File: config.mk
export PLATFORM = asap7
export DESIGN_NAME = bomb_slot_arbiter
export DESIGN_NICKNAME = d
export VERILOG_FILES = /design/src/rtl/bomb_slot_arbiter.sv
export SDC_FILE = /design/constraint.sdc
export NUM_CORES = 1
export LEC_CHECK = 0
export CORE_AREA = 2 2 15.5 15.7
export CORNER = BC
export CTS_CLUSTER_DIAMETER = 30
export CTS_CLUSTER_SIZE = 25
export DETAILED_ROUTE_END_ITERATION = 8
export DIE_AREA = 0 0 17.5 17.7
export DONT_BUFFER_PORTS = 1
export GPL_TIMING_DRIVEN = 0
export HOLD_SLACK_MARGIN = 6.0
export SYNTH_ARGS = -nofsm -noshare
export SYNTH_HDL_FRONTEND = slang
export SYNTH_SLANG_ARGS = --single-unit
File: constraint.sdc
# times in ps, capacitances in fF
create_clock -name clk -period 939 [get_ports clk]
set_input_delay 140.85 -clock clk [delete_from_list [all_inputs] [get_ports clk]]
set_output_delay 140.85 -clock clk [all_outputs]
set_load 1 [all_outputs]
File: src/rtl/bomb_slot_arbiter.sv
// Shared bomb-slot pool for two players: request filtering, round-robin arbitration,
// per-slot fuse/blast timers. Define CHAIN_REACTION_EN to let blasts detonate nearby fuses.
module bomb_slot_arbiter #(
    parameter int NUM_SLOTS      = 4,
    parameter int MAX_PER_PLAYER = 2,
    parameter int FUSE_SEC       = 3,
    parameter int BLAST_SEC      = 1,
    parameter int BLAST_RADIUS   = 2
) (
    input  logic                   clk,
    input  logic                   resetN,
    input  logic                   game_on,
    input  logic                   one_sec_pulse,
    input  logic                   p1_drop_req,
    input  logic [4:0]             p1_col,
    input  logic [3:0]             p1_row,
    input  logic                   p2_drop_req,
    input  logic [4:0]             p2_col,
    input  logic [3:0]             p2_row,
    output logic                   p1_grant,
    output logic                   p2_grant,
    output logic                   p1_deny,
    output logic                   p2_deny,
    output logic [NUM_SLOTS-1:0]   slot_fuse,
    output logic [NUM_SLOTS-1:0]   slot_blast,
    output logic [NUM_SLOTS-1:0]   slot_owner,
    output logic [NUM_SLOTS*5-1:0] slot_col,
    output logic [NUM_SLOTS*4-1:0] slot_row,
    output logic                   explode_pulse
);

    typedef enum logic [1:0] {ST_FREE, ST_FUSE, ST_BLAST} slot_state_e;

    localparam logic [3:0] MAX_CNT  = 4'(MAX_PER_PLAYER);
    localparam logic [2:0] FUSE_LD  = 3'(FUSE_SEC);
    localparam logic [2:0] BLAST_LD = 3'(BLAST_SEC);
    localparam logic [4:0] RADIUS   = 5'(BLAST_RADIUS);
`ifdef CHAIN_REACTION_EN
    localparam logic CHAIN_ON = 1'b1;
`else
    localparam logic CHAIN_ON = 1'b0;
`endif

    slot_state_e          state_q [NUM_SLOTS];
    slot_state_e          state_d [NUM_SLOTS];
    logic [2:0]           cnt_q   [NUM_SLOTS];
    logic [2:0]           cnt_d   [NUM_SLOTS];
    logic [4:0]           col_q   [NUM_SLOTS];
    logic [4:0]           col_d   [NUM_SLOTS];
    logic [3:0]           row_q   [NUM_SLOTS];
    logic [3:0]           row_d   [NUM_SLOTS];
    logic [NUM_SLOTS-1:0] owner_q, owner_d;

    logic p1_flag_q, p1_flag_d, p2_flag_q, p2_flag_d;
    logic ptr_q, ptr_d;
    logic p1_grant_q, p1_grant_d, p2_grant_q, p2_grant_d;
    logic p1_deny_q, p1_deny_d, p2_deny_q, p2_deny_d;
    logic explode_q, explode_d;

    logic [3:0]           p1_cnt, p2_cnt;
    logic                 p1_hit, p2_hit;
    logic                 found1, found2;
    logic [NUM_SLOTS-1:0] first_oh, second_oh;
    logic [NUM_SLOTS-1:0] chain_hit;
    logic                 p1_valid, p2_valid, p1_ok, p2_ok, same_cell;
    logic                 g1, g2, d1, d2;
    logic [NUM_SLOTS-1:0] p1_mask, p2_mask;

    function automatic logic near(input logic [4:0] a, input logic [4:0] b);
        return ((a >= b) ? (a - b) : (b - a)) <= RADIUS;
    endfunction

    // Occupancy: per-player counts, cell collisions and the two lowest free slots.
    always_comb begin
        // NOTE: every variable gets a default before any branch so no latch is inferred.
        p1_cnt    = '0;
        p2_cnt    = '0;
        p1_hit    = 1'b0;
        p2_hit    = 1'b0;
        found1    = 1'b0;
        found2    = 1'b0;
        first_oh  = '0;
        second_oh = '0;
        for (int i = 0; i < NUM_SLOTS; i++) begin
            if (state_q[i] != ST_FREE) begin
                if (owner_q[i]) p2_cnt = p2_cnt + 4'd1;
                else            p1_cnt = p1_cnt + 4'd1;
                if (col_q[i] == p1_col && row_q[i] == p1_row) p1_hit = 1'b1;
                if (col_q[i] == p2_col && row_q[i] == p2_row) p2_hit = 1'b1;
            end else if (!found1) begin
                first_oh[i] = 1'b1;
                found1      = 1'b1;
            end else if (!found2) begin
                second_oh[i] = 1'b1;
                found2       = 1'b1;
            end
        end
    end

    always_comb begin
        chain_hit = '0;
        for (int i = 0; i < NUM_SLOTS; i++) begin
            for (int j = 0; j < NUM_SLOTS; j++) begin
                if (CHAIN_ON && state_q[i] == ST_FUSE && state_q[j] == ST_BLAST &&
                    ((row_q[i] == row_q[j] && near(col_q[i], col_q[j])) ||
                     (col_q[i] == col_q[j] && near({1'b0, row_q[i]}, {1'b0, row_q[j]}))))
                    chain_hit[i] = 1'b1;
            end
        end
    end

    // Arbitration; the pointer only moves when one player has to lose.
    always_comb begin
        p1_valid  = game_on && p1_drop_req && !p1_flag_q;
        p2_valid  = game_on && p2_drop_req && !p2_flag_q;
        p1_ok     = p1_valid && (p1_cnt < MAX_CNT) && !p1_hit;
        p2_ok     = p2_valid && (p2_cnt < MAX_CNT) && !p2_hit;
        same_cell = (p1_col == p2_col) && (p1_row == p2_row);
        g1        = 1'b0;
        g2        = 1'b0;
        d1        = 1'b0;
        d2        = 1'b0;
        ptr_d     = ptr_q;
        if (p1_ok && p2_ok) begin
            if (!found1) begin
                d1 = 1'b1;
                d2 = 1'b1;
            end else if (same_cell || !found2) begin
                if (!ptr_q) begin
                    g1 = 1'b1;
                    d2 = 1'b1;
                end else begin
                    g2 = 1'b1;
                    d1 = 1'b1;
                end
                ptr_d = !ptr_q;
            end else begin
                g1 = 1'b1;
                g2 = 1'b1;
            end
        end else begin
            if (p1_ok) begin
                g1 = found1;
                d1 = !found1;
            end
            if (p2_ok) begin
                g2 = found1;
                d2 = !found1;
            end
        end
        if (p1_valid && !p1_ok) d1 = 1'b1;
        if (p2_valid && !p2_ok) d2 = 1'b1;
        if (!game_on) ptr_d = 1'b0;

        p1_mask = g1 ? ((g2 && ptr_q)  ? second_oh : first_oh) : '0;
        p2_mask = g2 ? ((g1 && !ptr_q) ? second_oh : first_oh) : '0;

        p1_flag_d  = p1_drop_req;
        p2_flag_d  = p2_drop_req;
        p1_grant_d = g1;
        p2_grant_d = g2;
        p1_deny_d  = d1;
        p2_deny_d  = d2;
    end

    // Per-slot FSM and timers.
    always_comb begin
        explode_d = 1'b0;
        owner_d   = owner_q;
        for (int i = 0; i < NUM_SLOTS; i++) begin
            state_d[i] = state_q[i];
            cnt_d[i]   = cnt_q[i];
            col_d[i]   = col_q[i];
            row_d[i]   = row_q[i];
            if (!game_on) begin
                state_d[i] = ST_FREE;
                cnt_d[i]   = '0;
            end else begin
                case (state_q[i])
                    ST_FREE: begin
                        if (p1_mask[i] || p2_mask[i]) begin
                            state_d[i] = ST_FUSE;
                            cnt_d[i]   = FUSE_LD;
                            owner_d[i] = p2_mask[i];
                            col_d[i]   = p2_mask[i] ? p2_col : p1_col;
                            row_d[i]   = p2_mask[i] ? p2_row : p1_row;
                        end
                    end
                    ST_FUSE: begin
                        if (chain_hit[i] || (one_sec_pulse && cnt_q[i] == 3'd1)) begin
                            state_d[i] = ST_BLAST;
                            cnt_d[i]   = BLAST_LD;
                            explode_d  = 1'b1;
                        end else if (one_sec_pulse) begin
                            cnt_d[i] = cnt_q[i] - 3'd1;
                        end
                    end
                    ST_BLAST: begin
                        if (one_sec_pulse && cnt_q[i] == 3'd1) begin
                            state_d[i] = ST_FREE;
                            cnt_d[i]   = '0;
                        end else if (one_sec_pulse) begin
                            cnt_d[i] = cnt_q[i] - 3'd1;
                        end
                    end
                    default: begin
                        state_d[i] = ST_FREE;
                        cnt_d[i]   = '0;
                    end
                endcase
            end
        end
    end

    // NOTE: the slot table is reset too, since its state and position drive outputs directly.
    always_ff @(posedge clk or negedge resetN) begin
        if (!resetN) begin
            for (int i = 0; i < NUM_SLOTS; i++) begin
                state_q[i] <= ST_FREE;
                cnt_q[i]   <= '0;
                col_q[i]   <= '0;
                row_q[i]   <= '0;
            end
            owner_q    <= '0;
            p1_flag_q  <= 1'b0;
            p2_flag_q  <= 1'b0;
            ptr_q      <= 1'b0;
            p1_grant_q <= 1'b0;
            p2_grant_q <= 1'b0;
            p1_deny_q  <= 1'b0;
            p2_deny_q  <= 1'b0;
            explode_q  <= 1'b0;
        end else begin
            // NOTE: sequential state uses non-blocking assignments so all flops update together.
            for (int i = 0; i < NUM_SLOTS; i++) begin
                state_q[i] <= state_d[i];
                cnt_q[i]   <= cnt_d[i];
                col_q[i]   <= col_d[i];
                row_q[i]   <= row_d[i];
            end
            owner_q    <= owner_d;
            p1_flag_q  <= p1_flag_d;
            p2_flag_q  <= p2_flag_d;
            ptr_q      <= ptr_d;
            p1_grant_q <= p1_grant_d;
            p2_grant_q <= p2_grant_d;
            p1_deny_q  <= p1_deny_d;
            p2_deny_q  <= p2_deny_d;
            explode_q  <= explode_d;
        end
    end

    always_comb begin
        p1_grant      = p1_grant_q;
        p2_grant      = p2_grant_q;
        p1_deny       = p1_deny_q;
        p2_deny       = p2_deny_q;
        explode_pulse = explode_q;
        slot_owner    = owner_q;
        slot_fuse     = '0;
        slot_blast    = '0;
        slot_col      = '0;
        slot_row      = '0;
        for (int i = 0; i < NUM_SLOTS; i++) begin
            slot_fuse[i]       = (state_q[i] == ST_FUSE);
            slot_blast[i]      = (state_q[i] == ST_BLAST);
            slot_col[i*5 +: 5] = col_q[i];
            slot_row[i*4 +: 4] = row_q[i];
        end
    end

endmodule
==> impl_metrics.json, run 1 <==
{
  "setup_viol": 0,
  "die_width_um": 17.50,
  "routed-wl-m4_um": 255,
  "pwr-share-clk_pct": 22.5,
  "clock_latency_ps": 48,
  "cts_num_sinks": 68,
  "cp.required_ps": 973,
  "final_cell_area_sq_um": 88.21,
  "slowest_delay_ps": 36,
  "grt_max_degree": 69,
  "coreArea_sq_um": 181.5,
  "rsz0062_at_grt": "false",
  "crit_slowest_cell": "NOR3x1",
  "cp-start-kind": "input pin",
  "rows": 50,
  "port_buffers": 0,
  "path_cells": "BUFx2 > XNOR2x2 > OR4x1 > OR4x1 > AND4x1 > AND4x1 > XNOR2x2 > NOR3x1 > BUFx3 > NAND2x1 > OA31x2",
  "avgSynthCellArea_sq_um": 0.1339,
  "layout.cells.non_filler": 784,
  "p_comb_share_pct": 38.2,
  "start_util_pct": 44.34,
  "status": "finished, final reports clean",
  "worstSetupPathType": "in2reg",
  "finalHoldViolCount": 0,
  "critPathMaxFanout": 10,
  "fin_setup_tns_ps": 0,
  "fin_crit_ps": 393.0,
  "drc": 0,
  "drtAntennaViolNets": 0,
  "p_int_uw": 254.2,
  "routed-wl-m3_um": 1008,
  "drive_above_1_share_pct": 33.48,
  "path_buf_inv": 2,
  "crit_family": "simple AND/OR/NAND/NOR gates",
  "synthCells": 601,
  "ir_drop_uv": 1118,
  "drtIter0Drc": 171,
  "power_density_nw_per_um2": 4416,
  "dieHeight_um": 17.70,
  "seq_area_frac_synth_pct": 32.03,
  "cts-root-buf": "BUFx4",
  "synth.distinct_cells": 42,
  "register_area_sq_um": 25.78,
  "max_cap_viol_count": 0,
  "p_total_uw": 389.5,
  "m2_length_um": 762,
  "cts.clk_slew.worst_paths_ps": 17,
  "io_pins": 77,
  "worstMarginPinSlew_ps": 79.09,
  "synth_area_sq_um": 80.48,
  "switching_share_pct": 34.72,
  "fin_util_pct": 48.59,
  "cts-htree-levels": 3,
  "n_fill_cell": 942,
  "drt_wl_total_um": 2085,
  "switchingPower_uw": 135.3,
  "fin_skew_ps": 3.498,
  "area_growth_pct": 9.601,
  "relSlewSlack_pct": 75.28,
  "diodes": 0,
  "grt_pass1_vias": 5431,
  "fin_crit_sh_pct": 41.85,
  "seqPwrFrac_pct": 39.2,
  "grt_pass1_wl_um": 3107,
  "cts_resized": 0,
  "wire_per_inst_um": 2.659,
  "grt_util_all_layers_pct": 7.986,
  "setup.worst_path.end_class": "register",
  "max_freq_ghz": 2.544,
  "nets": 703,
  "cts_made_buffers": 9,
  "dr.pass1.iters": 4,
  "globalRouteOverflowTotal": 0,
  "placedCellCount": 768,
  "cp.arrival_ps": 427,
  "ys_ff_latch": 68,
  "dp_hpwl_um": 1561,
  "postCtsSetupRepairBufs": 0,
  "gp_congestion": 0.5902,
  "clock_path_buffers": 2,
  "multi_input_area_sq_um": 47.37,
  "viasPerCell": 7.640,
  "post_dp_cell_area_sq_um": 86.33,
  "num_vias": 5990,
  "cts_tree": "done",
  "hp-class": "reg2reg",
  "yosys_warnings": 1,
  "p_leak_nw": 52.99,
  "postCtsHoldBufs": 0,
  "drv_slew": 0,
  "die_area_sq_um": 309.8
}
[power groups by stage]
stage               logic [mW]  clock network (mW)  registers, mW
finish                   0.149              0.0878          0.153
global route             0.156              0.0927          0.155
global placement         0.149                   0          0.155
CTS                      0.150              0.0891          0.153
detailed placement       0.150                   0          0.155
floorplan                0.136                   0          0.150
[cells by family (layout without fill, tap and decap cells)]
group                      Yosys count  in the layout  synth area share, %
other                                1             68              0.05435
and+or+nand+nor                    186            186                21.90
buffers and inverters              124            140                9.058
adders and majority gates            3              3               0.4891
xor gates and xnor gates            70             70                14.00
AOI/OAI and AO/OA                  149            149                22.46
DFF                                 68             68                32.03
[layout by cell type, fill, tap and decap left out, types with 21 or more instances in the layout]
cell and n:
INVx1 82, DFFASRHQNx1 68, TIEHIx1 68, XNOR2x2 47, AO21x1 37, NAND2x1 34, AND2x2 33, NOR2x1 33
BUFx2 24, OR4x1 21
[layer usage]
| metal | vias up | global-route usage, % | part of all wire [%] |
|---|---|---|---|
| M7 | - | 0 | 0 |
| M2 | 3427 | 17.55 | 37 |
| M5 | 0 | 2.089 | 2.9 |
| M6 | 0 | 0 | 0 |
| M3 | 387 | 15.63 | 48 |
| M1 | 2125 | - | - |
| M4 | 51 | 3.776 | 12 |
[synth_stat cells (all sizes together)]
cell type  instances  area (sq um)
INV               83         3.674
DFFASRHQN         68         25.78
XNOR2             50         8.063
BUF               41         3.616
AO21              37         3.237
NAND2             34         2.974
AND2              33         2.887
NOR2              33         2.887
OR4               21         2.143
AND3              20         1.866
OA211             20         2.333
XOR2              20         3.208
OR3               19         1.662
OA22              17         2.479
AOI21             15         1.750
OA21              14         1.429
AND4              13         1.341
OAI21             10         1.166
AO221              8         1.181
OA31               8         1.750
OAI22              7         1.021
AO22               6        0.7873
AO32               4        0.4811
NOR3               4        0.6415
MAJ                3        0.3937
NAND3              3        0.6124
OR2                3        0.2624
AOI22              2        0.2916
OR5                2        0.2333
AND5               1        0.1166
AO222              1        0.1750
TIEHI              1       0.04374
[final timing paths]
path                                from            end  slack [ps]  cells after the start
max reg2reg                   state_q[5]    slot_row[6]         600                     10
max                            p1_row[3]    slot_row[6]         546                     11
min                        slot_owner[3]  slot_owner[3]          41                      1
min reg2reg                slot_owner[3]  slot_owner[3]          41                      1
max in group asynchronous         resetN    slot_row[5]         839                      0
min in group asynchronous         resetN       cnt_q[0]          75                      0
[state kept, by name, indices dropped and copies added (netlist names)]
name and count:
slot_row 16, p1_grant 1, slot_col 20, p2_deny 1, slot_owner 4, state_q 8, ptr_q 1, p2_flag_q 1
p2_grant 1, cnt_q 12, p1_deny 1, explode_pulse 1, p1_flag_q 1
[per-stage QoR]
stage / hold slack, ps / setup slack (ps)
global placement: 40.98 / 502.7
detailed placement: 41.42 / 501.1
CTS: 41.64 / 551.1
floorplan: 38.57 / 530.9
global route: 43.47 / 542.4
finish: 41.15 / 546.0
[layout make-up]
| type | instances | share of cell area, % |
|---|---|---|
| tie cells | 68 | 3.372 |
| plain buffers | 41 | 4.099 |
| inverters | 83 | 4.165 |
| well taps | 100 | 3.306 |
| clock inverters | 2 | 0.1983 |
| multi-input cells | 408 | 53.70 |
| flip-flops and latches | 68 | 29.22 |
| clock buffers | 14 | 1.934 |
No activity file was read; power rests on OpenSTA's default activity.
==> run 2: changes to the inputs <==
Clock period 939 ps to 375 ps, I/O delays scaled along.
==> run 2 against run 1 <==
Register-to-register slack lost 560 ps. Die area is the same. Sequential power increased to 2.5 times the previous value. Power grew to 2.5 times the previous value. Clock-buffer cell count did not move. Sequential share of layout area decreased by 0.12 points. Global-route usage barely moved. Via count is 0.17% lower. Combinational power grew to 2.6 times the previous value. Utilization rose by 0.20 points. Sequential cell count unchanged. Largest power group unchanged.
==> impl_metrics.json, run 2 (synthesized netlist as in run 1, its figures left out) <==
{
  "rsz0062_at_grt": "false",
  "cp.arrival_ps": 374,
  "hold_start": "p1_drop_req",
  "globalRouteOverflowTotal": 0,
  "largest_reg_flops": 20,
  "grt_util_all_layers_pct": 7.995,
  "max_freq_ghz": 2.942,
  "fin_crit_sh_pct": 90.66,
  "start_util_pct": 44.34,
  "status": "finished, final reports clean",
  "hp-class": "in2reg",
  "drtIter0Drc": 140,
  "num_vias": 5980,
  "die_width_um": 17.50,
  "worstSetupPathType": "reg2reg",
  "port_buffers": 0,
  "cp.required_ps": 409,
  "grt_pass1_vias": 5451,
  "drv_slew": 0,
  "critPathMostFrequentCell": "NAND2x1",
  "drtAntennaViolNets": 0,
  "clock_path_buffers": 2,
  "cts_made_buffers": 9,
  "post_dp_cell_area_sq_um": 86.33,
  "gp_congestion": 0.5902,
  "setup.worst_path.end_class": "register",
  "io_pins": 77,
  "ir_drop_uv": 2806,
  "cts_tree": "done",
  "dp_hpwl_um": 1561,
  "path_cells": "NAND2x1 > OA211x2 > OR3x1 > AO221x1 > AND4x1 > XNOR2x2 > NOR3x1 > BUFx3 > NAND2x1 > OA31x2",
  "fin_util_pct": 48.80,
  "slowest_delay_ps": 54,
  "setup_viol": 0,
  "wire_per_inst_um": 2.655,
  "placedCellCount": 768,
  "drc": 0,
  "cp-start-kind": "register",
  "critPathMaxFanout": 10,
  "n_fill_cell": 948,
  "area_growth_pct": 10.05,
  "r2r-start": "state_q[5]",
  "rows": 50,
  "fin_setup_tns_ps": 0,
  "final_cell_mix": "INVx1, DFFASRHQNx1, TIEHIx1, XNOR2x2, AO21x1",
  "max_cap_viol_count": 0,
  "layout.cells.non_filler": 789,
  "cts_num_sinks": 68,
  "nets": 708,
  "cts-root-buf": "BUFx4",
  "dr.pass1.iters": 4,
  "crit_slowest_cell": "DFFASRHQNx1",
  "cts-htree-levels": 3,
  "cts.clk_slew.worst_paths_ps": 18,
  "dieHeight_um": 17.70,
  "worstMarginPinSlew_ps": 243.9,
  "startpoint": "state_q[5]",
  "drive_above_1_share_pct": 33.96,
  "fin_skew_ps": 3.606,
  "final_common_cell": "INVx1",
  "power_density_nw_per_um2": 11090,
  "fin_crit_ps": 340.0,
  "relSlewSlack_pct": 23.77,
  "grt_pass1_wl_um": 3112,
  "crit_family": "simple AND/OR/NAND/NOR gates",
  "final_cell_area_sq_um": 88.57,
  "drt_wl_total_um": 2095,
  "path_buf_inv": 1,
  "viasPerCell": 7.579,
  "clock_latency_ps": 48,
  "die_area_sq_um": 309.8,
  "coreArea_sq_um": 181.5,
  "diodes": 0,
  "p_leak_nw": 53.20,
  "grt_max_degree": 69,
  "finalHoldViolCount": 0
}
## run 2: cell types whose count changed in the layout (fill, tap and decap cells not counted), sizes merged
cell / before / now
BUF: 55 / 60
## run 2: path summary, 6_finish.rpt
check                                end  slack [ps]  depth (start not counted)
max                          slot_row[6]          35                         10
min                            p1_flag_q          18                          2
max reg2reg                  slot_row[6]          35                         10
min reg2reg                slot_owner[3]          41                          1
max in group asynchronous   slot_col[12]         271                          1
min in group asynchronous       cnt_q[0]          51                          1
## run 2: cell type report
type / count / area, sq um / area share, %
timing repair buffer: 5 / 0.3645 / 0.4115
multi-input combinational: 408 / 47.37 / 53.48
buffer: 41 / 3.616 / 4.082
tie: 68 / 2.974 / 3.358
inverter: 83 / 3.674 / 4.148
sequential: 68 / 25.78 / 29.10
clock inverter: 2 / 0.1750 / 0.1975
tap: 100 / 2.916 / 3.292
clock buffer: 14 / 1.706 / 1.926
## run 2: repair_timing
item / in CTS / in global routing
resized for setup: 0 / 0
hold buffers: 4 / 1
setup buffers: 0 / 0
endpoints found under the hold margin: 71 / 1
## run 2: worst reg2reg max path, stage by stage, from the launching register on
cell         delay (ps)
DFFASRHQNx1          54
NAND2x1              30
OA211x2              41
OR3x1                21
AO221x1              27
AND4x1               21
XNOR2x2              25
NOR3x1               36
BUFx3                38
NAND2x1              12
OA31x2               21
## run 2: power breakdown
group,internal [mW],total (mW),switching (mW)
clock,0.115,0.220,0.105
combinational,0.226,0.380,0.154
sequential,0.297,0.383,0.0858
## run 2: metrics by stage
stage / hold slack (ps) / total power [mW] / setup slack, ps
3_3_place_gp: 40.98 / 0.7602 / 23.33
6_report: 17.78 / 0.9824 / 35.04
3_5_place_dp: 41.42 / 0.7632 / 21.68
4_1_cts: 6.660 / 0.9886 / 39.43
2_1_floorplan: 38.57 / 0.7171 / 51.48
5_1_grt: 13.92 / 1.018 / 26.37
## run 2: per-layer routing
layer  GRT usage (%)  wire length (um)
M7                 0                 0
M6                 0                 0
M5             2.000                56
M4             3.738               246
M3             15.76              1016
M2             17.55               775
==> run 3: changes to the inputs <==
Settings changed: CELL_PAD_IN_SITES_DETAIL_PLACEMENT set to 0, CELL_PAD_IN_SITES_GLOBAL_PLACEMENT set to 2, CORE_AREA 2 2 15.5 15.7 to 1 1 14.8 15, DIE_AREA 0 0 17.5 17.7 to 0 0 15.8 16, PLACE_DENSITY_LB_ADDON set to 0.1.
==> run 3 against run 2 <==
Maximum frequency shrank 0.12%. Register-to-register slack is essentially flat. Setup slack lost 0.41 ps. Routed wire length shrank 1.7%. Via count shrank 2.4%. Non-clock buffer count is the same. Power grew 0.35%.
==> impl_metrics.json, run 3 (synthesized netlist as in run 1, its figures left out) <==
{
  "diodes": 0,
  "post-place-ws_ps": 20.91,
  "power_density_nw_per_um2": 11120,
  "crit_slowest_cell": "DFFASRHQNx1",
  "nets": 708,
  "io_pins": 77,
  "placedCellCount": 770,
  "setup_slack_ps": 34.63,
  "grt_pass1_vias": 5486,
  "final_common_cell": "INVx1",
  "final_cell_area_sq_um": 88.62,
  "fin_crit_sh_pct": 90.76,
  "postCtsSetupRepairBufs": 0,
  "layout.cells.non_filler": 789,
  "fin_skew_ps": 3.231,
  "drc": 0,
  "worst-r2r-cell-count": 11,
  "wire_per_inst_um": 2.611,
  "cp-start-kind": "register",
  "rows": 51,
  "fin_crit_ps": 340.4,
  "final_cell_mix": "INVx1, DFFASRHQNx1, TIEHIx1, XNOR2x2, AO21x1",
  "port_buffers": 0,
  "grt_util_all_layers_pct": 9.950,
  "max_freq_ghz": 2.938,
  "seqPwrFrac_pct": 39.0,
  "globalRouteOverflowTotal": 0,
  "pwr-share-clk_pct": 22.7,
  "setup_viol": 0,
  "switchingPower_uw": 335.9,
  "n_fill_cell": 1087,
  "num_vias": 5838,
  "die_width_um": 15.80,
  "post_dp_cell_area_sq_um": 86.39,
  "p_int_uw": 649.8,
  "drt_wl_total_um": 2060,
  "cts_resized": 0,
  "viasPerCell": 7.399,
  "ir_drop_uv": 2501,
  "dieHeight_um": 16,
  "worstSetupPathType": "reg2reg",
  "rsz0062_at_grt": "false",
  "dr.pass1.iters": 4,
  "cts_num_sinks": 68,
  "cts_made_buffers": 9,
  "coreArea_sq_um": 189.6,
  "worstMarginPinSlew_ps": 258.7,
  "fin_setup_tns_ps": 0,
  "slowest_delay_ps": 40,
  "cts-htree-levels": 3,
  "die_area_sq_um": 252.8,
  "finalHoldViolCount": 0,
  "start_util_pct": 42.45,
  "setup.worst_path.end_class": "register",
  "p_comb_share_pct": 38.3,
  "critPathMostFrequentCell": "BUFx3",
  "fin_util_pct": 46.74,
  "min_path_cells": 2,
  "p_leak_nw": 53.26,
  "grt_pass1_wl_um": 3095,
  "area_growth_pct": 10.11,
  "gp_congestion": 0.5667,
  "grt_max_degree": 69,
  "hp-class": "in2reg",
  "status": "finished, final reports clean",
  "largest_reg_flops": 20,
  "drtIter0Drc": 110,
  "switching_share_pct": 34.08,
  "dp_hpwl_um": 1515,
  "cts.clk_slew.worst_paths_ps": 16,
  "path_cells": "BUFx3 > AND2x2 > OA211x2 > OR3x1 > AO221x1 > AND4x1 > XNOR2x2 > NOR3x1 > BUFx3 > NAND2x1 > OA31x2",
  "drv_slew": 0,
  "drive_above_1_share_pct": 33.77,
  "max_cap_viol_count": 0,
  "cp.required_ps": 409,
  "cts-root-buf": "BUFx4",
  "worst_hold_slack_ps": 19.55,
  "p_total_uw": 985.8,
  "rrSetupSlack_ps": 35,
  "critPathMaxFanout": 10,
  "cts_tree": "done",
  "clock_latency_ps": 47,
  "cp.arrival_ps": 375,
  "relSlewSlack_pct": 19.15,
  "clock_path_buffers": 2,
  "drtAntennaViolNets": 0
}
==> run 3: cell types whose count changed in the layout (fill, tap and decap cells not counted), sizes merged <==
| cell | delta |
|---|---|
| INV | -2 |
==> run 3: metal layers <==
metal	vias to the layer above	wire length, um	part of all wire, %	track usage [%]
M3	341	1023	50	20.31
M5	0	55	2.7	2.385
M4	59	174	8.4	3.190
M6	0	0	0	0
M1	2134	-	-	-
M2	3304	805	39	22.52
M7	-	0	0	0
==> run 3: worst paths after layout <==
check / end / from
max in group asynchronous: slot_row[8] / resetN
worst min register to register: p2_deny / p2_flag_q
worst min-delay path: p1_flag_q / p1_drop_req
worst max register to register: slot_row[6] / state_q[4]
worst max-delay path: slot_row[6] / state_q[4]
min in group asynchronous: state_q[1] / resetN
==> run 3: area by class of cell <==
class,instances,area [sq um],share of cell area [%]
multi-input cells,408,47.37,53.46
flip-flops and latches,68,25.78,29.09
inverters,83,3.674,4.146
plain buffers,41,3.616,4.080
well taps,102,2.974,3.356
tie cells,68,2.974,3.356
clock buffers,14,1.866,2.106
repair buffers,5,0.3645,0.4113
==> run 3: power by group through the flow <==
stage / clock (mW) / sequential (mW) / combinational (mW)
after floorplan: 0 / 0.376 / 0.341
after global placement: 0 / 0.390 / 0.370
after detailed placement: 0 / 0.390 / 0.371
after CTS: 0.228 / 0.385 / 0.379
after global routing: 0.235 / 0.389 / 0.394
final: 0.224 / 0.385 / 0.377
==> run 3: worst max-delay path: cells and delay by family, from the launching register on <==
kind,cells,cell delay (ps)
AOI/OAI and AO/OA,3,80
DFF,1,40
xor gates and xnor gates,1,25
and+or+nand+nor,5,119
buffers and inverters,2,54
==> run 3: repair_timing <==
action / CTS / global route
hold buffers: 5 / 0
hold endpoints to repair: 71 / 0
setup endpoints to repair: 0 / 0
